This run uses the IHP SG13G2 PDK with a modified .lib file. The gates' delay, capacitance and power values were changed, so the results differ from those of the original IHP SG13G2. The other PDK files (.lef, .gds, wire RC) are unchanged.

--- config.mk ---
export PLATFORM = ihp-sg13g2
export DESIGN_NAME = rx_capture_ctrl
export DESIGN_NICKNAME = d
export VERILOG_FILES = /design/src/rtl/rx_pkg.sv /design/src/rtl/rx_capture_ctrl.sv
export SDC_FILE = /design/constraint.sdc
export NUM_CORES = 1
export LEC_CHECK = 0
export BUFFER_PORTS_ARGS = -buffer_cell sg13g2_buf_2
export CORE_MARGIN = 35
export CORE_UTILIZATION = 44
export CTS_CLUSTER_DIAMETER = 120
export CTS_CLUSTER_SIZE = 8
export DETAILED_ROUTE_END_ITERATION = 12
export LIB_FILES = /design/modified/sg13g2_stdcell_typ_1p20V_25C.lib
export MAX_ROUTING_LAYER = Metal4
export PLACE_DENSITY_LB_ADDON = 0.3
export SETUP_SLACK_MARGIN = 0.1
export SYNTH_ARGS = -nofsm -noshare
export SYNTH_HDL_FRONTEND = slang
export SYNTH_SLANG_ARGS = --single-unit
--- constraint.sdc ---
create_clock -name aclk -period 2.2 [get_ports aclk]
set_clock_uncertainty 0.1 [all_clocks]
set_input_delay 0.22 -clock aclk [delete_from_list [all_inputs] [get_ports aclk]]
set_output_delay 0.22 -clock aclk [all_outputs]
set_load 0.1 [all_outputs]
--- src/rtl/rx_pkg.sv ---
// Shared types for the RX capture path: sample format codes and the
// capture sequencer state encoding.
package rx_pkg;

    // Sample format carried on data_format to the FIFO stage.
    typedef enum logic [2:0] {
        C64 = 3'd0,
        R64 = 3'd1,
        C32 = 3'd2,
        R32 = 3'd3,
        C16 = 3'd4,
        R16 = 3'd5,
        C8  = 3'd6,
        R8  = 3'd7
    } rx_fmt_t;

    // Capture sequencer states.
    typedef enum logic [2:0] {
        CAP_IDLE  = 3'd0,
        CAP_FLUSH = 3'd1,
        CAP_ARM   = 3'd2,
        CAP_RUN   = 3'd3,
        CAP_STOP  = 3'd4,
        CAP_DONE  = 3'd5
    } rx_cap_state_t;

    // Format presented to the FIFO stage out of reset (16-bit complex).
    localparam rx_fmt_t RX_FMT_DEFAULT = C16;

endpackage

--- src/rtl/rx_capture_ctrl.sv ---
// RX capture sequencer. Flushes the RX FIFO, arms the writer, forwards a
// counted burst of AXIS beats (tlast on the final one), then disarms and
// flushes again. Reports beat count, overflow and abort status.
module rx_capture_ctrl
    import rx_pkg::*;
#(
    parameter int DATA_W        = 128,
    parameter int LEN_W         = 32,
    parameter int SETTLE_CYCLES = 16
) (
    input  logic              aclk,
    input  logic              aresetn,
    input  logic              cmd_valid,
    output logic              cmd_ready,
    input  logic [2:0]        cmd_format,
    input  logic [LEN_W-1:0]  cmd_beats,
    input  logic              cmd_abort,
    output logic              rx_enable,
    output logic [2:0]        data_format,
    input  logic              fifo_rd_rst_busy,
    input  logic              fifo_prog_full,
    input  logic [DATA_W-1:0] s_axis_tdata,
    input  logic              s_axis_tvalid,
    output logic              s_axis_tready,
    output logic [DATA_W-1:0] m_axis_tdata,
    output logic              m_axis_tvalid,
    input  logic              m_axis_tready,
    output logic              m_axis_tlast,
    output logic              busy,
    output logic              done,
    output logic              overflow,
    output logic              aborted,
    output logic [LEN_W-1:0]  beat_count
);

    // Settle counter counts 0..SETTLE_LAST and then holds.
    localparam int SETTLE_LAST = (SETTLE_CYCLES > 1) ? SETTLE_CYCLES - 1 : 0;
    localparam int CNT_W       = (SETTLE_LAST > 0) ? $clog2(SETTLE_LAST + 1) : 1;

    rx_cap_state_t    state;
    logic [CNT_W-1:0] settle_cnt;
    logic [LEN_W-1:0] len_q;       // latched command length, 0 = continuous
    logic             settle_done;
    logic             in_run;
    logic             beat;

    assign settle_done = (settle_cnt == CNT_W'(SETTLE_LAST));

    // Zero-latency data path in RUN; FLUSH and STOP sink stale beats.
    always_comb begin
        in_run        = (state == CAP_RUN);
        m_axis_tdata  = s_axis_tdata;
        m_axis_tvalid = in_run && s_axis_tvalid;
        s_axis_tready = in_run ? m_axis_tready
                               : ((state == CAP_FLUSH) || (state == CAP_STOP));
        // tlast is decoded from registered count, so it is valid before the handshake.
        m_axis_tlast  = in_run && (len_q != '0) && (beat_count == len_q - LEN_W'(1));
        beat          = m_axis_tvalid && m_axis_tready;
    end

    // Sequencer: state, settle counter, status and all registered control outputs.
    // NOTE: every register here uses non-blocking assignment so that all the
    // decisions in one cycle see the same pre-edge values of state and counters.
    always_ff @(posedge aclk or negedge aresetn) begin
        // NOTE: the asynchronous reset must drop rx_enable immediately, without
        // waiting for a clock edge, so the FIFO writer is disarmed at once.
        if (!aresetn) begin
            state       <= CAP_IDLE;
            settle_cnt  <= '0;
            len_q       <= '0;
            rx_enable   <= 1'b0;
            data_format <= RX_FMT_DEFAULT;
            cmd_ready   <= 1'b1;
            busy        <= 1'b0;
            done        <= 1'b0;
            overflow    <= 1'b0;
            aborted     <= 1'b0;
            beat_count  <= '0;
        end else begin
            done <= 1'b0;
            case (state)
                CAP_IDLE: begin
                    if (cmd_valid) begin
                        data_format <= cmd_format;
                        len_q       <= cmd_beats;
                        beat_count  <= '0;
                        overflow    <= 1'b0;
                        aborted     <= 1'b0;
                        settle_cnt  <= '0;
                        cmd_ready   <= 1'b0;
                        busy        <= 1'b1;
                        state       <= CAP_FLUSH;
                    end
                end

                CAP_FLUSH: begin
                    if (cmd_abort) begin
                        aborted    <= 1'b1;
                        rx_enable  <= 1'b0;
                        settle_cnt <= '0;
                        state      <= CAP_STOP;
                    end else if (settle_done && !fifo_rd_rst_busy) begin
                        rx_enable <= 1'b1;
                        state     <= CAP_ARM;
                    end else if (!settle_done) begin
                        settle_cnt <= settle_cnt + CNT_W'(1);
                    end
                end

                CAP_ARM: begin
                    if (cmd_abort) begin
                        aborted    <= 1'b1;
                        rx_enable  <= 1'b0;
                        settle_cnt <= '0;
                        state      <= CAP_STOP;
                    end else if (!fifo_rd_rst_busy) begin
                        state <= CAP_RUN;
                    end
                end

                CAP_RUN: begin
                    if (beat && (beat_count != '1)) begin
                        beat_count <= beat_count + LEN_W'(1);
                    end
                    if (fifo_prog_full) begin
                        overflow <= 1'b1;
                    end
                    // A beat in the abort cycle is still forwarded and counted above.
                    if (cmd_abort || (beat && m_axis_tlast)) begin
                        if (cmd_abort) begin
                            aborted <= 1'b1;
                        end
                        rx_enable  <= 1'b0;
                        settle_cnt <= '0;
                        state      <= CAP_STOP;
                    end
                end

                CAP_STOP: begin
                    if (settle_done && !fifo_rd_rst_busy) begin
                        done  <= 1'b1;
                        state <= CAP_DONE;
                    end else if (!settle_done) begin
                        settle_cnt <= settle_cnt + CNT_W'(1);
                    end
                end

                CAP_DONE: begin
                    cmd_ready <= 1'b1;
                    busy      <= 1'b0;
                    state     <= CAP_IDLE;
                end

                default: begin
                    rx_enable <= 1'b0;
                    cmd_ready <= 1'b1;
                    busy      <= 1'b0;
                    state     <= CAP_IDLE;
                end
            endcase
        end
    end

endmodule

--- ihp-sg13g2_excerpts/config.mk ---
# Excerpt of ihp-sg13g2/config.mk
# The design's config.mk overrides what is set with ?=.
export DONT_USE_CELLS += \
sg13g2_lgcp_1 \
sg13g2_sighold \
sg13g2_slgcp_1 \
sg13g2_dfrbp_2
export CORE_MARGIN ?= 17.5
export PLACE_DENSITY ?= 0.65
export MIN_ROUTING_LAYER    ?= Metal2
export MAX_ROUTING_LAYER    ?= Metal5
--- ihp-sg13g2_excerpts/tech.lef ---
# Excerpt of ihp-sg13g2/lef/sg13g2_tech.lef
LAYER Metal1
  TYPE ROUTING ;
  DIRECTION HORIZONTAL ;
  PITCH 0.42 ;
  WIDTH 0.16 ;
END Metal1
LAYER Metal2
  TYPE ROUTING ;
  DIRECTION VERTICAL ;
  PITCH 0.48 ;
  WIDTH 0.20 ;
END Metal2
LAYER Metal3
  TYPE ROUTING ;
  DIRECTION HORIZONTAL ;
  PITCH 0.42 ;
  WIDTH 0.20 ;
END Metal3
LAYER Metal4
  TYPE ROUTING ;
  DIRECTION VERTICAL ;
  PITCH 0.48 ;
  WIDTH 0.20 ;
END Metal4
LAYER Metal5
  TYPE ROUTING ;
  DIRECTION HORIZONTAL ;
  PITCH 0.42 ;
  WIDTH 0.20 ;
END Metal5
# Excerpt of ihp-sg13g2/lef/sg13g2_stdcell.lef
SITE CoreSite
  CLASS CORE ;
  SIZE 0.48 BY 3.78 ;
END CoreSite
--- ihp-sg13g2_excerpts/setRC.tcl ---
# Excerpt of ihp-sg13g2/setRC.tcl
# Resistance in kohm and capacitance in pF, per um of wire. Final timing uses extracted values instead.
set_layer_rc -layer Metal2 -resistance 2.53519E-03 -capacitance 1.69121E-04
set_layer_rc -layer Metal3 -resistance 1.54329E-03 -capacitance 1.82832E-04
set_layer_rc -layer Metal4 -resistance 6.31424E-04 -capacitance 1.66454E-04
set_layer_rc -layer Metal5 -resistance 6.84051E-04 -capacitance 8.57431E-05
set_wire_rc -signal -resistance 2.07259E-03 -capacitance 1.73072E-04
set_wire_rc -clock -resistance 2.48603E-03 -capacitance 1.44812E-04
--- ihp-sg13g2_excerpts/modified/cells.lib ---
/* modified .lib (not the original values) */
/* An excerpt, not the whole library; the values are the modified ones that the flow read. Cells:
   for some kinds of gate, the type with the most total area after synthesis (run 1). Some cells of
   the worst setup path after layout (run 1) are included. Delay tables are given for some arcs of
   that path, cut to the rows and columns near its slews and loads. Of an arc's conditions, only
   those that set its delay on the path are kept. Further tables are examples, with their first few
   index points only. Other cells, attributes and tables are omitted. */
/* /design/modified/sg13g2_stdcell_typ_1p20V_25C.lib (modified) */
library (sg13g2_stdcell_typ_1p20V_25C) {
  delay_model : table_lookup;
  capacitive_load_unit (1,pf);
  leakage_power_unit : "1pW";
  time_unit : "1ns";
  voltage_unit : "1V";
  nom_voltage : 1.2;
  power_lut_template (POWER_7x7ds1) {
    variable_1 : input_transition_time;
    variable_2 : total_output_net_capacitance;
  }
  lu_table_template (TIMING_DELAY_7x7ds1) {
    variable_1 : input_net_transition;
    variable_2 : total_output_net_capacitance;
  }
  power_lut_template (passive_POWER_7x1ds1) {
    variable_1 : input_transition_time;
  }
  cell (sg13g2_a21o_1) {
    area : 12.7008;
    pin (X) {
      direction : "output";
      function : "((A1*A2)+B1)";
      max_capacitance : 0.3;
      timing () {
        related_pin : "B1";
        timing_sense : positive_unate;
        timing_type : combinational;
        when : "(A1 * !A2)";
        cell_fall (TIMING_DELAY_7x7ds1) {
          index_1 ("0.0186, 0.0966");
          index_2 ("0.001, 0.0234");
          values ( \
            "0.0865346, 0.148563", \
            "0.117648, 0.180034" \
          );
        }
      }
    }
    pin (A1) {
      direction : "input";
      capacitance : 0.00388614;
      rise_capacitance : 0.00387527;
      fall_capacitance : 0.00389702;
    }
    pin (A2) {
      direction : "input";
      capacitance : 0.0040145;
      rise_capacitance : 0.00407749;
      fall_capacitance : 0.00395149;
    }
    pin (B1) {
      direction : "input";
      capacitance : 0.00376323;
      rise_capacitance : 0.00385522;
      fall_capacitance : 0.00367125;
    }
  }
  cell (sg13g2_a21oi_1) {
    area : 9.072;
    cell_leakage_power : 122.49;
    pin (Y) {
      direction : "output";
      function : "!((A1*A2)+B1)";
      max_capacitance : 0.3;
    }
    pin (A1) {
      direction : "input";
      capacitance : 0.00430991;
      rise_capacitance : 0.00426987;
      fall_capacitance : 0.00434995;
    }
    pin (A2) {
      direction : "input";
      capacitance : 0.00436077;
      rise_capacitance : 0.00442702;
      fall_capacitance : 0.00429452;
    }
    pin (B1) {
      direction : "input";
      capacitance : 0.00411595;
      rise_capacitance : 0.00421678;
      fall_capacitance : 0.00401514;
    }
  }
  cell (sg13g2_and2_1) {
    area : 9.072;
    cell_leakage_power : 143.114;
    pin (X) {
      direction : "output";
      function : "(A*B)";
      max_capacitance : 0.3;
      timing () {
        related_pin : "A";
        timing_sense : positive_unate;
        timing_type : combinational;
        cell_rise (TIMING_DELAY_7x7ds1) {
          index_1 ("0.0186, 0.0966");
          index_2 ("0.001, 0.0234");
          values ( \
            "0.0908276, 0.185062", \
            "0.134927, 0.230496" \
          );
        }
      }
    }
    pin (A) {
      direction : "input";
      capacitance : 0.00366129;
      rise_capacitance : 0.00366389;
      fall_capacitance : 0.00365867;
    }
    pin (B) {
      direction : "input";
      capacitance : 0.00365201;
      rise_capacitance : 0.00372888;
      fall_capacitance : 0.00357515;
    }
  }
  cell (sg13g2_buf_1) {
    area : 7.2576;
    cell_leakage_power : 100.388;
    pin (X) {
      direction : "output";
      function : "A";
      max_capacitance : 0.3;
      internal_power () {
        related_pin : "A";
        rise_power (POWER_7x7ds1) {
          index_1 ("0.0186, 0.0966");
          index_2 ("0.001, 0.0234");
          values ( \
            "0.00394295, 0.00422585", \
            "0.0037557, 0.00398759" \
          );
        }
      }
    }
    pin (A) {
      direction : "input";
      capacitance : 0.00235393;
      rise_capacitance : 0.00238444;
      fall_capacitance : 0.00232341;
    }
  }
  cell (sg13g2_buf_4) {
    area : 14.5152;
    pin (X) {
      direction : "output";
      function : "A";
      max_capacitance : 1.2;
      timing () {
        related_pin : "A";
        timing_sense : positive_unate;
        timing_type : combinational;
        cell_fall (TIMING_DELAY_7x7ds1) {
          index_1 ("0.0186, 0.0966, 0.174, 0.3294");
          index_2 ("0.001, 0.0936");
          values ( \
            "0.0649424, 0.131712", \
            "0.103839, 0.171657", \
            "0.129506, 0.199494", \
            "0.16603, 0.241055" \
          );
        }
      }
    }
    pin (A) {
      direction : "input";
      capacitance : 0.00385024;
      rise_capacitance : 0.00401357;
      fall_capacitance : 0.00368691;
    }
  }
  cell (sg13g2_dfrbpq_1) {
    area : 48.9888;
    cell_leakage_power : 581.988;
    pin (Q) {
      direction : "output";
      function : "IQ";
      max_capacitance : 0.3;
    }
    pin (CLK) {
      direction : "input";
      capacitance : 0.00307434;
      rise_capacitance : 0.00329598;
      fall_capacitance : 0.00281577;
      internal_power () {
        rise_power (passive_POWER_7x1ds1) {
          index_1 ("0.0186, 0.0966, 0.174");
          values ( \
            "0.0058548, 0.00565007, 0.00566406" \
          );
        }
      }
    }
    pin (D) {
      direction : "input";
      capacitance : 0.00157578;
      rise_capacitance : 0.00156458;
      fall_capacitance : 0.00158699;
    }
    pin (RESET_B) {
      direction : "input";
      capacitance : 0.00564619;
      rise_capacitance : 0.00565721;
      fall_capacitance : 0.005637;
    }
    ff (IQ,IQN) {
      clear : "RESET_B'";
      clocked_on : "CLK";
      next_state : "D";
    }
  }
  cell (sg13g2_dfrbpq_2) {
    area : 50.8032;
    pin (Q) {
      direction : "output";
      function : "IQ";
      max_capacitance : 0.6;
      timing () {
        related_pin : "CLK";
        timing_sense : non_unate;
        timing_type : rising_edge;
        cell_fall (TIMING_DELAY_7x7ds1) {
          index_1 ("0.0186, 0.0966, 0.174");
          index_2 ("0.001, 0.0468");
          values ( \
            "0.221839, 0.304795", \
            "0.271816, 0.354676", \
            "0.305485, 0.388339" \
          );
        }
      }
    }
    pin (CLK) {
      direction : "input";
      capacitance : 0.00308476;
      rise_capacitance : 0.00330677;
      fall_capacitance : 0.00282574;
    }
    pin (D) {
      direction : "input";
      capacitance : 0.00157984;
      rise_capacitance : 0.0015688;
      fall_capacitance : 0.0015909;
    }
    pin (RESET_B) {
      direction : "input";
      capacitance : 0.0056951;
      rise_capacitance : 0.0057066;
      fall_capacitance : 0.00568552;
    }
    ff (IQ,IQN) {
      clear : "RESET_B'";
      clocked_on : "CLK";
      next_state : "D";
    }
  }
  cell (sg13g2_inv_1) {
    area : 5.4432;
    cell_leakage_power : 81.9042;
    pin (Y) {
      direction : "output";
      function : "!(A)";
      max_capacitance : 0.3;
      timing () {
        related_pin : "A";
        timing_sense : negative_unate;
        timing_type : combinational;
        cell_rise (TIMING_DELAY_7x7ds1) {
          index_1 ("0.0186, 0.0966");
          index_2 ("0.001, 0.0234, 0.039");
          values ( \
            "0.0230325, 0.0950845, 0.143513", \
            "0.0446134, 0.142664, 0.193023" \
          );
        }
      }
    }
    pin (A) {
      direction : "input";
      capacitance : 0.00367034;
      rise_capacitance : 0.00373658;
      fall_capacitance : 0.00360411;
    }
  }
  cell (sg13g2_mux2_1) {
    area : 18.144;
    cell_leakage_power : 280.826;
    pin (X) {
      direction : "output";
      function : "(!S*A0)+(S*A1)";
      max_capacitance : 0.3;
      timing () {
        related_pin : "A0";
        timing_sense : positive_unate;
        timing_type : combinational;
        cell_rise (TIMING_DELAY_7x7ds1) {
          index_1 ("0.0186, 0.0966, 0.174");
          index_2 ("0.001, 0.0234");
          values ( \
            "0.0940926, 0.1782", \
            "0.136389, 0.220893", \
            "0.165171, 0.250739" \
          );
        }
      }
      internal_power () {
        related_pin : "S";
        rise_power (POWER_7x7ds1) {
          index_1 ("0.0186, 0.0966, 0.174");
          index_2 ("0.001, 0.0234, 0.039");
          values ( \
            "0.00580913, 0.00605272, 0.00607032", \
            "0.00575068, 0.00598191, 0.00601928", \
            "0.00573071, 0.00591663, 0.00595605" \
          );
        }
      }
    }
    pin (A0) {
      direction : "input";
      capacitance : 0.00392058;
      rise_capacitance : 0.00398044;
      fall_capacitance : 0.00386069;
    }
    pin (A1) {
      direction : "input";
      capacitance : 0.0040673;
      rise_capacitance : 0.00412693;
      fall_capacitance : 0.00400767;
    }
    pin (S) {
      direction : "input";
      capacitance : 0.00712094;
      rise_capacitance : 0.00718619;
      fall_capacitance : 0.00705568;
    }
  }
  cell (sg13g2_nand2_1) {
    area : 7.2576;
    cell_leakage_power : 108.869;
    pin (Y) {
      direction : "output";
      function : "!(A*B)";
      max_capacitance : 0.3;
    }
    pin (A) {
      direction : "input";
      capacitance : 0.00288593;
      rise_capacitance : 0.00292764;
      fall_capacitance : 0.00284422;
    }
    pin (B) {
      direction : "input";
      capacitance : 0.00297812;
      rise_capacitance : 0.00309603;
      fall_capacitance : 0.0028602;
    }
  }
  cell (sg13g2_nand4_1) {
    area : 10.8864;
    pin (Y) {
      direction : "output";
      function : "!(A*B*C*D)";
      max_capacitance : 0.3;
      timing () {
        related_pin : "B";
        timing_sense : negative_unate;
        timing_type : combinational;
        cell_fall (TIMING_DELAY_7x7ds1) {
          index_1 ("0.174, 0.3294");
          index_2 ("0.001, 0.0234, 0.039");
          values ( \
            "0.131711, 0.355218, 0.496394", \
            "0.162072, 0.418184, 0.565252" \
          );
        }
      }
    }
    pin (A) {
      direction : "input";
      capacitance : 0.00287103;
      rise_capacitance : 0.00290247;
      fall_capacitance : 0.00283958;
    }
    pin (B) {
      direction : "input";
      capacitance : 0.00301034;
      rise_capacitance : 0.00310698;
      fall_capacitance : 0.00291369;
    }
    pin (C) {
      direction : "input";
      capacitance : 0.00302907;
      rise_capacitance : 0.00313842;
      fall_capacitance : 0.00291972;
    }
    pin (D) {
      direction : "input";
      capacitance : 0.00299934;
      rise_capacitance : 0.00312127;
      fall_capacitance : 0.00287742;
    }
  }
  cell (sg13g2_nor2_1) {
    area : 7.2576;
    cell_leakage_power : 76.2896;
    pin (Y) {
      direction : "output";
      function : "!(A+B)";
      max_capacitance : 0.3;
    }
    pin (A) {
      direction : "input";
      capacitance : 0.0035576;
      rise_capacitance : 0.00352425;
      fall_capacitance : 0.00359094;
    }
    pin (B) {
      direction : "input";
      capacitance : 0.0034153;
      rise_capacitance : 0.00350154;
      fall_capacitance : 0.00332905;
    }
  }
  cell (sg13g2_nor4_2) {
    area : 21.7728;
    pin (Y) {
      direction : "output";
      function : "!(A+B+C+D)";
      max_capacitance : 0.6;
      timing () {
        related_pin : "B";
        timing_sense : negative_unate;
        timing_type : combinational;
        cell_rise (TIMING_DELAY_7x7ds1) {
          index_1 ("0.0186, 0.0966");
          index_2 ("0.001, 0.0468");
          values ( \
            "0.105338, 0.377397", \
            "0.130454, 0.403829" \
          );
        }
      }
    }
    pin (A) {
      direction : "input";
      capacitance : 0.00673789;
      rise_capacitance : 0.00666005;
      fall_capacitance : 0.00681572;
    }
    pin (B) {
      direction : "input";
      capacitance : 0.00668908;
      rise_capacitance : 0.00666878;
      fall_capacitance : 0.00670936;
    }
    pin (C) {
      direction : "input";
      capacitance : 0.00663631;
      rise_capacitance : 0.00666918;
      fall_capacitance : 0.00660344;
    }
    pin (D) {
      direction : "input";
      capacitance : 0.00647474;
      rise_capacitance : 0.00669086;
      fall_capacitance : 0.00625863;
    }
  }
  cell (sg13g2_o21ai_1) {
    area : 9.072;
    cell_leakage_power : 98.7792;
    pin (Y) {
      direction : "output";
      function : "!((A1+A2)*B1)";
      max_capacitance : 0.3;
      timing () {
        related_pin : "A1";
        timing_sense : negative_unate;
        timing_type : combinational;
        cell_rise (TIMING_DELAY_7x7ds1) {
          index_1 ("0.0186, 0.0966, 0.174");
          index_2 ("0.001, 0.0234, 0.039");
          values ( \
            "0.0588205, 0.196792, 0.291266", \
            "0.0839065, 0.225308, 0.320031", \
            "0.100218, 0.249713, 0.344783" \
          );
        }
      }
    }
    pin (A1) {
      direction : "input";
      capacitance : 0.00407958;
      rise_capacitance : 0.00419166;
      fall_capacitance : 0.00396749;
    }
    pin (A2) {
      direction : "input";
      capacitance : 0.00404213;
      rise_capacitance : 0.00426832;
      fall_capacitance : 0.00381593;
    }
    pin (B1) {
      direction : "input";
      capacitance : 0.00388365;
      rise_capacitance : 0.00399254;
      fall_capacitance : 0.00377476;
    }
  }
  cell (sg13g2_or4_1) {
    area : 14.5152;
    cell_leakage_power : 153.895;
    pin (X) {
      direction : "output";
      function : "(A+B+C+D)";
      max_capacitance : 0.3;
      timing () {
        related_pin : "A";
        timing_sense : positive_unate;
        timing_type : combinational;
        cell_rise (TIMING_DELAY_7x7ds1) {
          index_1 ("0.0186, 0.0966");
          index_2 ("0.001, 0.0234");
          values ( \
            "0.0763315, 0.155026", \
            "0.125012, 0.203533" \
          );
        }
      }
    }
    pin (A) {
      direction : "input";
      capacitance : 0.00375238;
      rise_capacitance : 0.00377148;
      fall_capacitance : 0.00373329;
    }
    pin (B) {
      direction : "input";
      capacitance : 0.00362087;
      rise_capacitance : 0.00367176;
      fall_capacitance : 0.00356999;
    }
    pin (C) {
      direction : "input";
      capacitance : 0.00357337;
      rise_capacitance : 0.00364729;
      fall_capacitance : 0.00349946;
    }
    pin (D) {
      direction : "input";
      capacitance : 0.00345432;
      rise_capacitance : 0.00360553;
      fall_capacitance : 0.00330311;
    }
  }
  cell (sg13g2_xnor2_1) {
    area : 14.5152;
    cell_leakage_power : 155.814;
    pin (Y) {
      direction : "output";
      function : "!(A^B)";
      max_capacitance : 0.3;
      timing () {
        related_pin : "B";
        timing_sense : positive_unate;
        timing_type : combinational;
        when : "A";
        cell_rise (TIMING_DELAY_7x7ds1) {
          index_1 ("0.0186, 0.0966, 0.174, 0.3294");
          index_2 ("0.001, 0.0234");
          values ( \
            "0.0898549, 0.178063", \
            "0.132437, 0.222634", \
            "0.160616, 0.251993", \
            "0.20042, 0.295093" \
          );
        }
      }
    }
    pin (A) {
      direction : "input";
      capacitance : 0.00697102;
      rise_capacitance : 0.00701218;
      fall_capacitance : 0.00692986;
    }
    pin (B) {
      direction : "input";
      capacitance : 0.0063095;
      rise_capacitance : 0.00633592;
      fall_capacitance : 0.00628309;
    }
  }
}
(results with the modified .lib)
### After elaboration in Yosys (flattened, before gate mapping)

Index checks and enable logic that the tools add are counted.

* muxes and demuxes: 35
* bitwise operators: 2
* equal/unequal tests: 16
* add/subtract/negate cells: 3
* reduce and logical (&&, ||, !) cells: 26

Operators by type and width (number)
* 2-to-1 mux 32 bit: 2
* case mux 32 bit (2 select lines): 1
* adder 32 x 1 -> 32 bit, second input constant: 1
* equality test 32 bit: 1
* inequality test 32 bit, second input constant: 1
* nonzero test 32 bit: 1
* subtractor 32 x 1 -> 32 bit, second input constant: 1
* 2-to-1 mux 4 bit: 6
* 2-to-1 mux 3 bit: 7
* case mux 4 bit (5 select lines): 1
* case mux 3 bit (5 select lines): 1
* 2-to-1 mux 1 bit: 12
* AND reduction 3 bit: 3
* AND reduction 4 bit: 2
* logical AND 1 bit: 7
* equality test 3 x 2 -> 1 bit, second input constant: 2
* equality test 3 bit, second input constant: 2
* inequality test 2 x 1 -> 1 bit, second input constant: 3
* inequality test 2 bit, second input constant: 3
* case mux 1 bit (2 select lines): 3
* AND reduction 5 bit: 1
* nonzero test 5 bit: 1
* adder 4 x 1 -> 4 bit, second input constant: 1
* equality test 4 bit, second input constant: 1
* 15 further kinds: 18

* flip-flop bits (word level): 80
* output and inout bits: 172
* logic and storage cells: 93

### Logic depth before layout (Yosys ltp)

Gate-level depths: netlist (run 1).

* word-level depth: 7
* mapped depth: 15
* gate-level depth less buffers: 9

### Worst setup path after synthesis (run 1)

No wires, ideal clock.

* path kind: register to output
* start: register beat_count[2]
* end: output port m_axis_tlast
* cell stages (with the launch flop): 10
* data arrival time: 2.848 ns
* buffers on the path: 0
* required time: 1.880 ns
* slack: -0.968 ns
* cells stage by stage: dfrbpq_1 -> xnor2_1 -> mux2_1 -> nor2_1 -> a21oi_1 -> nor4_1 -> nand4_1 -> nor4_1 -> nand4_1 -> nor3_1

* cells in the longest elaborated chain, start to end: 2

RTL lines
* from (decl): RTL line rx_capture_ctrl.sv:33 `output logic [LEN_W-1:0] beat_count`
* from (signal assigned): RTL line rx_capture_ctrl.sv:123 `beat_count <= beat_count + LEN_W'(1);`
* equality test 32 bit: RTL line rx_capture_ctrl.sv:57 `m_axis_tlast = in_run && (len_q != '0) && (beat_count == len_q - LEN_W'(1));`
* logical AND 1 bit: RTL line rx_capture_ctrl.sv:57
* to (decl): RTL line rx_capture_ctrl.sv:28 `output logic m_axis_tlast,`

No other way between the ends.

### Worst setup path in the final report (run 1)

* start: register len_q[2]
* end: output port m_axis_tlast

* cells in the longest elaborated chain, start to end: 3

RTL lines
* from (decl): RTL line rx_capture_ctrl.sv:42 `logic [LEN_W-1:0] len_q;`
* from (signal assigned): RTL line rx_capture_ctrl.sv:85 `len_q <= cmd_beats;`
* subtractor 32 x 1 -> 32 bit or nonzero test 32 bit (tied branches): RTL line rx_capture_ctrl.sv:57
* equality test 32 bit or logical AND 1 bit (tied branches): RTL line rx_capture_ctrl.sv:57
* logical AND 1 bit (*): RTL line rx_capture_ctrl.sv:57

Mark *: on every way between the ends. The rest lies on a longest branch, timed or not.

### The excerpt's cells in the synthesized netlist (run 1)

Cells by type
* dfrbpq_1: number 80, total area 3919.1 um2
* buf_1: number 150, total area 1088.6 um2
* mux2_1: number 41, total area 743.9 um2
* o21ai_1: number 74, total area 671.3 um2
* nor2_1: number 48, total area 348.4 um2
* a21oi_1: number 33, total area 299.4 um2
* xnor2_1: number 18, total area 261.3 um2
* nand2_1: number 33, total area 239.5 um2
* buf_4: number 14, total area 203.2 um2
* nor4_2: number 9, total area 196.0 um2
* nand4_1: number 16, total area 174.2 um2
* inv_1: number 28, total area 152.4 um2
* and2_1: number 15, total area 136.1 um2
* a21o_1: number 9, total area 114.3 um2
* or4_1: number 3, total area 43.5 um2
* other types (24): number 176, total area 2166.0 um2
* all cells: number 747, total area 10757.2 um2

### Cell delays on the worst setup path of the routed design (run 1)

With extracted wires. A load is pins plus wire; the timer also models wire resistance, so a delay can differ from the table's value at that load.

* path kind: register to output
* launch clock arrival: 0.3181 ns

Arcs
* dfrbpq_2: arc CLK to Q, edges rise to fall, input wire delay 0.0000 ns, slew at the input 0.0306 ns, load capacitance 0.0155 pF, cell delay 0.2557 ns, output arrival 0.5738 ns
* nor4_2: arc B to Y, edges fall to rise, input wire delay 0.0001 ns, slew at the input 0.0488 ns, load capacitance 0.0168 pF, cell delay 0.2087 ns, output arrival 0.7826 ns
* nand4_1: arc B to Y, edges rise to fall, input wire delay 0.0003 ns, slew at the input 0.1923 ns, load capacitance 0.0060 pF, cell delay 0.1862 ns, output arrival 0.9692 ns
* buf_4: arc A to X, edges fall to fall, input wire delay 0.0001 ns, slew at the input 0.1362 ns, load capacitance 0.0248 pF, cell delay 0.1344 ns, output arrival 1.1036 ns
* buf_1: arc A to X, edges fall to fall, input wire delay 0.0009 ns, slew at the input 0.0380 ns, load capacitance 0.0065 pF, cell delay 0.0775 ns, output arrival 1.1820 ns
* buf_1: arc A to X, edges fall to fall, input wire delay 0.0001 ns, slew at the input 0.0311 ns, load capacitance 0.0098 pF, cell delay 0.0828 ns, output arrival 1.2648 ns
* nor4_2: arc B to Y, edges fall to rise, input wire delay 0.0001 ns, slew at the input 0.0407 ns, load capacitance 0.0132 pF, cell delay 0.1848 ns, output arrival 1.4497 ns
* xnor2_1: arc B to Y, edges rise to rise, input wire delay 0.0002 ns, slew at the input 0.1650 ns, load capacitance 0.0082 pF, cell delay 0.1866 ns, output arrival 1.6366 ns
* a221oi_1: arc B1 to Y, edges rise to fall, input wire delay 0.0001 ns, slew at the input 0.1504 ns, load capacitance 0.0142 pF, cell delay 0.1542 ns, output arrival 1.7908 ns
* buf_1: arc A to X, edges fall to fall, input wire delay 0.0003 ns, slew at the input 0.1259 ns, load capacitance 0.0055 pF, cell delay 0.1086 ns, output arrival 1.8997 ns
* a21o_1: arc B1 to X, edges fall to fall, input wire delay 0.0000 ns, slew at the input 0.0310 ns, load capacitance 0.0090 pF, cell delay 0.1135 ns, output arrival 2.0132 ns
* nor3_2: arc A to Y, edges fall to rise, input wire delay 0.0001 ns, slew at the input 0.0432 ns, load capacitance 0.0253 pF, cell delay 0.1843 ns, output arrival 2.1976 ns
* buf_16: arc A to X, edges rise to rise, input wire delay 0.0007 ns, slew at the input 0.1988 ns, load capacitance 0.1050 pF, cell delay 0.1502 ns, output arrival 2.3485 ns

* data arrival time: 2.3510 ns
* required time: 1.8800 ns
* slack: -0.4710 ns

(results with the modified .lib)
==> results of run 1 <==
==> metrics by stage <==
stage | total power, uW | utilization (%)
floorplan | 3350 | -
global placement | 3300 | 47.6
detailed placement | 3360 | 47.6
CTS | 4810 | 53.2
global route | 5100 | 53.6
finish | 4820 | 53.6
==> flip-flops by register name (all words and copies together), names as in the netlist, 3 cells and up <==
| name | flops |
|---|---|
| settle_cnt | 4 |
| len_q | 32 |
| state | 3 |
| data_format | 3 |
| beat_count | 32 |
==> worst max-delay path: cells and delay by family, from the launching register on <==
family | cells | cell delay, ps
and+or+nand+nor | 4 | 760
buffers and inverters | 5 | 550
DFF | 1 | 260
AOI/OAI and AO/OA | 2 | 260
xor gates and xnor gates | 1 | 190
==> power by group through the flow <==
| stage | combinational (uW) | sequential (uW) | clock, uW |
|---|---|---|---|
| floorplan | 1700 | 1640 | 0 |
| global placement | 1790 | 1500 | 0 |
| detailed placement | 1840 | 1510 | 0 |
| CTS | 1950 | 1510 | 1350 |
| global route | 2150 | 1540 | 1410 |
| finish | 1970 | 1510 | 1330 |
==> area by class of cell <==
| cell class | instances | area, sq um | share of cell area (%) |
|---|---|---|---|
| Inverter | 28 | 152 | 1.21 |
| Sequential cell | 80 | 3980 | 31.4 |
| Multi-Input combinational cell | 451 | 5020 | 39.7 |
| Timing Repair Buffer | 293 | 2650 | 20.9 |
| Clock buffer | 31 | 851 | 6.73 |
==> what timing repair did <==
action,in CTS,in global routing
endpoints found under the hold margin,4,0
setup endpoints to repair,41,41
setup buffers,25,10
resized for setup,32,7
hold buffers,4,0
pin swaps,17,17
==> per-layer routing <==
layer	part of all wire [%]	vias to the layer above
Metal5	0	-
Metal1	-	2757
Metal3	42	278
Metal4	6.5	0
Metal2	51	2523
==> synth_stat cells (all sizes together) <==
cell,n,area [sq um]
nand2,35,261
buf,188,1810
and3,6,76.2
nand2b,14,127
xor2,12,174
a21o,9,114
nor3,24,225
or2,6,58.1
nand3,26,236
nor2,49,359
or3,3,39.9
nor2b,14,127
or4,4,59.9
o21ai,74,671
nand4,16,174
a22oi,11,119
a221oi,10,145
nor4,22,337
a21oi,33,299
and2,15,136
nand3b,2,25.4
mux2,42,764
xnor2,18,261
and4,6,87.1
inv,28,152
dfrbpq,80,3920
==> cell families after synthesis <==
group	Yosys count
simple gates	242
compound gates	137
buf+inv	216
mux	42
flops	80
xor+xnor	30
==> path summary, 6_finish.rpt <==
path	from	to	cells after the start
hold reg to reg	data_format[2]	data_format[2]	2
max in group asynchronous	aresetn	beat_count[24]	3
hold / removal	cmd_beats[5]	len_q[5]	2
min in group asynchronous	aresetn	beat_count[15]	2
setup / recovery	len_q[2]	m_axis_tlast	12
setup reg to reg	len_q[2]	state[2]	17
==> placed cells by master, fill, tap and decap left out, types with 15 or more instances in the layout <==
cell	netlist	layout
dfrbpq_1	80	49
nand4_1	16	16
xnor2_1	18	18
mux2_1	41	41
dfrbpq_2	0	31
a21oi_1	33	29
buf_2	8	104
o21ai_1	74	74
nand2_1	33	31
nand3_1	26	26
buf_16	3	19
nor3_1	23	20
nor4_2	9	15
inv_1	28	28
nor2_1	48	43
buf_1	150	181
==> metrics.yaml, run 1 <==
vias_per_cell: 6.29
syn_to_final_growth_pct: 17.6
grt_use_metal2_pct: 17.1
gr-total-overflow: 0
cp_cell_sequence: "nor4_2, nand4_1, buf_4, buf_1, buf_1, nor4_2, xnor2_1, a221oi_1, buf_1, a21o_1, nor3_2, buf_16"
reg2reg_slack_ps: -340
p_sw_uw: 2030
port_buffers: 86
nFillCells: 1335
wl_metal4_mm: 1.82
peakVddDrop_mv: 5.13
dp_slack_ps: -203
synthCells: 747
core_sq_mm: 0.0236
finalWirelength_mm: 27.9
p_clk_share_pct: 27.7
synth.avg_cell_area_sq_um: 14.4
ys.warnings.count: 1
final_area_sq_mm: 0.0126
wl_metal3_mm: 11.8
cts.clk_slew.worst_paths_ps: 30
p_int_uw: 2790
end_kind: "output pin"
hold_viol_final: 0
htreeDepth: 4
busiest_layer: "Metal2"
layout_min_cycle_time_ps: 2670
netlist_area_sq_mm: 0.0108
whs_ps: 34.7
final_antenna_net_count: 0
wl_metal2_mm: 14.3
routedWlPerCell_microns: 31.6
violations: "fanout limit, setup timing"
placed_cells_incl_taps: 813
power_frac_seq_pct: 31.4
use_metal3_pct: 11.0
postPlaceCellArea_sq_mm: 0.0112
cts_buffers: 17
startpoint_type: "flip-flop"
fin_ws_ps: -471
place_hpwl_mm: 22.6
synthesis.nets: 918
crit_type: "reg2out"
fin_tns_setup_ps: -2750
status: "finished with violations"
vias: 5558
max_freq_mhz: 374
place_congestion: 0.656
synthSimpleGateAreaFrac_pct: 21.7
drive_above_1_share_pct: 24.3
start_util_pct: 45.6
synth_seq_area_share_pct: 36.4
ios: 343
grt_pass1_vias: 5571
fin_nets: 1042
row_count: 40
synthMuxAreaShare_pct: 7.10
cp_max_fo: 4
drtIter0Drc: 350
clkLatencyLatePin_ps: 320
max_stage_delay_ps: 260
slew_viol_final: 0
fp.dieW_microns: 226
clock-sinks: 80
comb_power_share_pct: 40.9
route.detailed.drc: 0
worst_pin_slew_ps: 285
p_leak_uw: 1.08
fanout_violations: 1
grt_max_degree: 17
grt_first_pass_wirelength_mm: 41.5
cts_buffer_depth: 2
fp.dieH_microns: 226
synth.ff_latch_count: 80
antenna_found_initial: 0
powerDensity_mw_per_mm2: 381
synth.distinct_cells: 39
n_tap_cell: 0
critPathRequiredTime_ps: 1880
grt_usage_pct: 9.77
synth_xor_area_share_pct: 4.05
diodes: 0
final_cells: 883
first_pass_iters: 4
setup_viol: 11
sw_frac_of_total_pct: 42.1
slew_headroom_pct: 88.7
synth_comb_area_leader: "simple AND/OR/NAND/NOR gates"
cp_data_arrival_time_ps: 2350
rsz0062_at_grt: "true"
holdCritPathClass: "in2reg"
synth-compound-area-share_pct: 12.5
cap_violations: 0
metal4_usage_pct: 1.00
crit_top_cell: "buf_1"
dieArea_sq_mm: 0.0512
fin_crit_sh_pct: 121
tritoncts: "done"
cts_root_buf: "buf_8"
critPathSlowestCell: "dfrbpq_2"
Note: power is estimated with default switching activity, not from simulation.
==> run 2, diff against run 1 <==
--- a/config.mk
+++ b/config.mk
@@ -14,6 +14,7 @@
 export LIB_FILES = /design/modified/sg13g2_stdcell_typ_1p20V_25C.lib
 export MAX_ROUTING_LAYER = Metal4
 export PLACE_DENSITY_LB_ADDON = 0.3
+export REMOVE_ABC_BUFFERS = 1
 export SETUP_SLACK_MARGIN = 0.1
 export SYNTH_ARGS = -nofsm -noshare
 export SYNTH_HDL_FRONTEND = slang
(results with the modified .lib)
==> metrics.yaml, run 2 (synthesized netlist as in run 1, its figures left out) <==
start_util_pct: 45.6
startpoint: "len_q[2]"
wl_metal3_mm: 25.6
cp_cell_sequence: "nor4_2, buf_1, nand4_1, buf_4, nor2_1, mux2_1, nand2b_1, nor4_2, nand4_1, nor3_2, buf_2, buf_16"
fp.dieW_microns: 226
worst_pin_slew_ps: 360
grt_first_pass_wirelength_mm: 58.2
cts_buffers: 17
layout_min_cycle_time_ps: 2700
route.detailed.drc: 0
gr-total-overflow: 0
crit_buf_inv: 4
first_pass_iters: 4
fanout_violations: 1
final_cells: 855
fp.dieH_microns: 226
clkLatencyLatePin_ps: 320
postLayoutCoreUtil_pct: 52.2
tritoncts: "done"
hold_start: "fifo_prog_full"
drive_above_1_share_pct: 21.6
wl_metal4_mm: 1.08
syn_to_final_growth_pct: 14.5
end_kind: "output pin"
fin_ws_ps: -497
rsz0062_at_grt: "true"
reg2reg_from: "len_q[6]"
row_count: 40
cts.clk_slew.worst_paths_ps: 30
critical-path-top-delay-family: "simple AND/OR/NAND/NOR gates"
finalWirelength_mm: 44.7
clock-sinks: 80
final_cell_mix: "buf_1 (160), buf_2 (106), dfrbpq_1 (77)"
fin_nets: 1028
antenna_found_initial: 0
routedWlPerCell_microns: 52.2
final_antenna_net_count: 0
core_sq_mm: 0.0236
vias: 5638
fin_crit_sh_pct: 123
grt_pass1_vias: 5532
port_buffers: 86
critPathSlowestCell: "dfrbpq_2"
n_tap_cell: 0
grt_usage_pct: 15.4
cp_data_arrival_time_ps: 2380
slew_viol_final: 0
layout_commonest_cell: "buf_1"
reg2reg_depth: 16
wl_metal2_mm: 18.0
drtIter0Drc: 314
dieArea_sq_mm: 0.0512
critPathRequiredTime_ps: 1880
fin_tns_setup_ps: -3330
violations: "fanout limit, setup timing"
dp_slack_ps: -293
place_congestion: 0.704
max_freq_mhz: 371
max_stage_delay_ps: 250
grt_max_degree: 17
htreeDepth: 4
placed_cells_incl_taps: 813
multiInputGateArea_sq_mm: 0.00504
slew_headroom_pct: 85.7
diodes: 0
cp.depth: 12
vias_per_cell: 6.59
crit_type: "reg2out"
cts_buffer_depth: 2
peakVddDrop_mv: 5.78
powerDensity_mw_per_mm2: 383
holdCritPathClass: "in2reg"
cts_root_buf: "buf_8"
top_regs: "beat_count x32, len_q x32, settle_cnt x4"
cp_max_fo: 7
p_leak_uw: 1.10
place_hpwl_mm: 35.9
nFillCells: 1382
hold_viol_final: 0
setup_viol: 13
cap_violations: 0
startpoint_type: "flip-flop"
whs_path_depth: 3
regArea_sq_mm: 0.00392
ios: 343
status: "finished with violations"
==> run 2: worst register-to-register path: stages (launching register included) <==
cell	delay, ps
dfrbpq_1	250
buf_2	140
nor4_2	200
buf_2	180
nand2_2	80
nor2_1	80
xnor2_1	160
buf_1	120
buf_1	70
buf_1	70
buf_1	70
nand4_1	170
nor4_2	130
nand4_1	180
buf_4	140
a22oi_1	100
mux2_1	220
==> run 2: layer usage <==
metal	vias to the layer above	global-route usage [%]	part of all wire, %
Metal1	2709	-	-
Metal2	2702	20.6	40
Metal3	227	23.5	57
Metal4	0	0.0751	2.4
Metal5	-	-	0
==> run 2: cell type report <==
cell class                      count  share of cell area (%)
Clock buffer                       17                    6.08
Inverter                           28                    1.24
Multi-Input combinational cell    451                    40.9
Timing Repair Buffer              279                    19.9
Sequential cell                    80                    31.9
==> run 2: report_power, final <==
part	switching, uW	internal [uW]	total, uW
Clock	504	753	1260
Combinational	1320	647	1960
Sequential	177	1320	1500
==> run 2: final timing paths <==
path                                  end  slack, ps
min in group asynchronous   settle_cnt[1]        110
hold / removal                   overflow         20
hold reg to reg            data_format[2]        260
max in group asynchronous       len_q[10]       1270
setup reg to reg                 state[0]       -400
setup / recovery             m_axis_tlast       -500
==> run 2: stage by stage <==
| stage | hold WS, ps | area, sq um | total power (uW) |
|---|---|---|---|
| after floorplan | 190 | 8950 | 2710 |
| after global placement | 254 | 11100 | 3260 |
| after detailed placement | 256 | 11100 | 3300 |
| after CTS | 8.14 | 12200 | 4690 |
| after global routing | 10.5 | 12300 | 4990 |
| final | 20.5 | 12300 | 4720 |
==> run 2: what timing repair did <==
action,CTS,global route
setup buffers,13,11
gates resized for setup,36,13
endpoints found under the setup margin,41,41
endpoints found under the hold margin,1,0
pin swaps,24,13
hold buffers,1,0
==> run 3, diff against run 2 <==
--- a/config.mk
+++ b/config.mk
@@ -11,6 +11,7 @@
 export CTS_CLUSTER_DIAMETER = 120
 export CTS_CLUSTER_SIZE = 8
 export DETAILED_ROUTE_END_ITERATION = 12
+export GPL_TIMING_DRIVEN = 0
 export LIB_FILES = /design/modified/sg13g2_stdcell_typ_1p20V_25C.lib
 export MAX_ROUTING_LAYER = Metal4
 export PLACE_DENSITY_LB_ADDON = 0.3
(results with the modified .lib)
==> metrics.yaml, run 3 (synthesized netlist as in run 1, its figures left out) <==
rsz0062_at_grt: "true"
worst_pin_slew_ps: 366
fanout_violations: 1
start_util_pct: 45.6
place_congestion: 0.702
final_cell_mix: "buf_1 (107), buf_2 (103), o21ai_1 (74)"
diodes: 0
hold_viol_final: 0
layout_min_cycle_time_ps: 2740
multiInputGateArea_sq_mm: 0.00507
violations: "fanout limit, setup timing"
port_buffers: 86
gr-total-overflow: 0
drive_above_1_share_pct: 28.4
peakVddDrop_mv: 10.8
critPathRequiredTime_ps: 2260
syn_to_final_growth_pct: 16.0
powerDensity_mw_per_mm2: 376
cts_root_buf: "buf_8"
top_regs: "beat_count x32, len_q x32, settle_cnt x4"
status: "finished with violations"
holdCritPathClass: "in2reg"
drtIter0Drc: 445
finalWirelength_mm: 46.0
vias_per_cell: 6.93
cp_data_arrival_time_ps: 2800
fin_tns_setup_ps: -11220
crit_type: "reg2reg"
fin_nets: 990
clock-sinks: 80
layout_commonest_cell: "buf_1"
fin_crit_sh_pct: 124
place_hpwl_mm: 35.2
clkLatencyLatePin_ps: 320
slew_viol_final: 0
dp_slack_ps: -1390
grt_first_pass_wirelength_mm: 59.7
cts.clk_slew.worst_paths_ps: 30
first_pass_iters: 4
slew_headroom_pct: 85.4
critical-path-top-delay-family: "simple AND/OR/NAND/NOR gates"
ios: 343
final_cells: 817
nFillCells: 1321
cts_buffers: 17
max_stage_delay_ps: 290
tritoncts: "done"
dieArea_sq_mm: 0.0512
htreeDepth: 4
startpoint_type: "flip-flop"
vias: 5658
route.detailed.drc: 0
routedWlPerCell_microns: 56.3
cap_violations: 0
fp.dieW_microns: 226
placed_cells_incl_taps: 692
row_count: 40
regArea_sq_mm: 0.00396
postLayoutCoreUtil_pct: 52.9
cts_buffer_depth: 2
fp.dieH_microns: 226
antenna_found_initial: 0
power.total_uw: 4690
critPathSlowestCell: "dfrbpq_2"
crit_top_cell: "nand4_1"
crit_buf_inv: 3
setup_viol: 41
n_tap_cell: 0
grt_max_degree: 17
fin_ws_ps: -538
cp_max_fo: 7
max_freq_mhz: 365
end_kind: "flip-flop"
core_sq_mm: 0.0236
p_leak_uw: 1.11
final_antenna_net_count: 0
cp_cell_sequence: "nor4_2, nand4_1, buf_4, or4_1, xor2_1, nand4_1, a22oi_1, nand4_1, buf_1, buf_4, a22oi_1, mux2_1"
grt_pass1_vias: 5475
grt_usage_pct: 15.8
## run 3: final timing paths
| check | depth (start not counted) | endpoint | slack [ps] | from |
|---|---|---|---|---|
| max in group asynchronous | 4 | len_q[25] | 990 | aresetn |
| worst max-delay path | 12 | state[0] | -540 | len_q[8] |
| min in group asynchronous | 2 | overflow | 250 | aresetn |
| worst min-delay path | 3 | overflow | 20 | fifo_prog_full |
| worst max register to register | 12 | state[0] | -540 | len_q[8] |
| worst min register to register | 2 | data_format[2] | 270 | data_format[2] |
## run 3: where the power goes
part	switching, uW	internal [uW]	total [uW]
sequential	353	1330	1690
clock	505	753	1260
combinational	1120	628	1750
## run 3: worst reg2reg max path, stage delays in order (launching register included)
cell      delay (ps)
dfrbpq_2         290
nor4_2           270
nand4_1          210
buf_4            150
or4_1            290
xor2_1           140
nand4_1          190
a22oi_1          150
nand4_1          230
buf_1            130
buf_4             90
a22oi_1          110
mux2_1           220
## run 3: area by class of cell
| class | count | area share [%] |
|---|---|---|
| Clock buffer | 17 | 6.01 |
| Inverter | 28 | 1.24 |
| Multi-Input combinational cell | 451 | 40.6 |
| Sequential cell | 80 | 31.7 |
| Timing Repair Buffer | 241 | 20.4 |
## run 3: repair_timing
| action | CTS | global route |
|---|---|---|
| endpoints found under the hold margin | 1 | 1 |
| pin swaps | 51 | 20 |
| resized for setup | 123 | 18 |
| hold buffers | 1 | 1 |
| setup buffers | 89 | 17 |
| endpoints found under the setup margin | 66 | 51 |
## run 3: per-stage QoR
| step | area (sq um) | hold WS, ps |
|---|---|---|
| floorplan | 8950 | 190 |
| detailed placement | 10100 | 260 |
| CTS | 12200 | 3.13 |
| finish | 12500 | 21.0 |
| global route | 12500 | 1.52 |
| global placement | 9730 | 252 |
## run 3: routing by layer
metal / wire [microns] / GRT usage [%]
Metal2: 18700 / 21.7
Metal3: 26100 / 23.8
Metal4: 1170 / 0.0417
Metal5: 0 / -
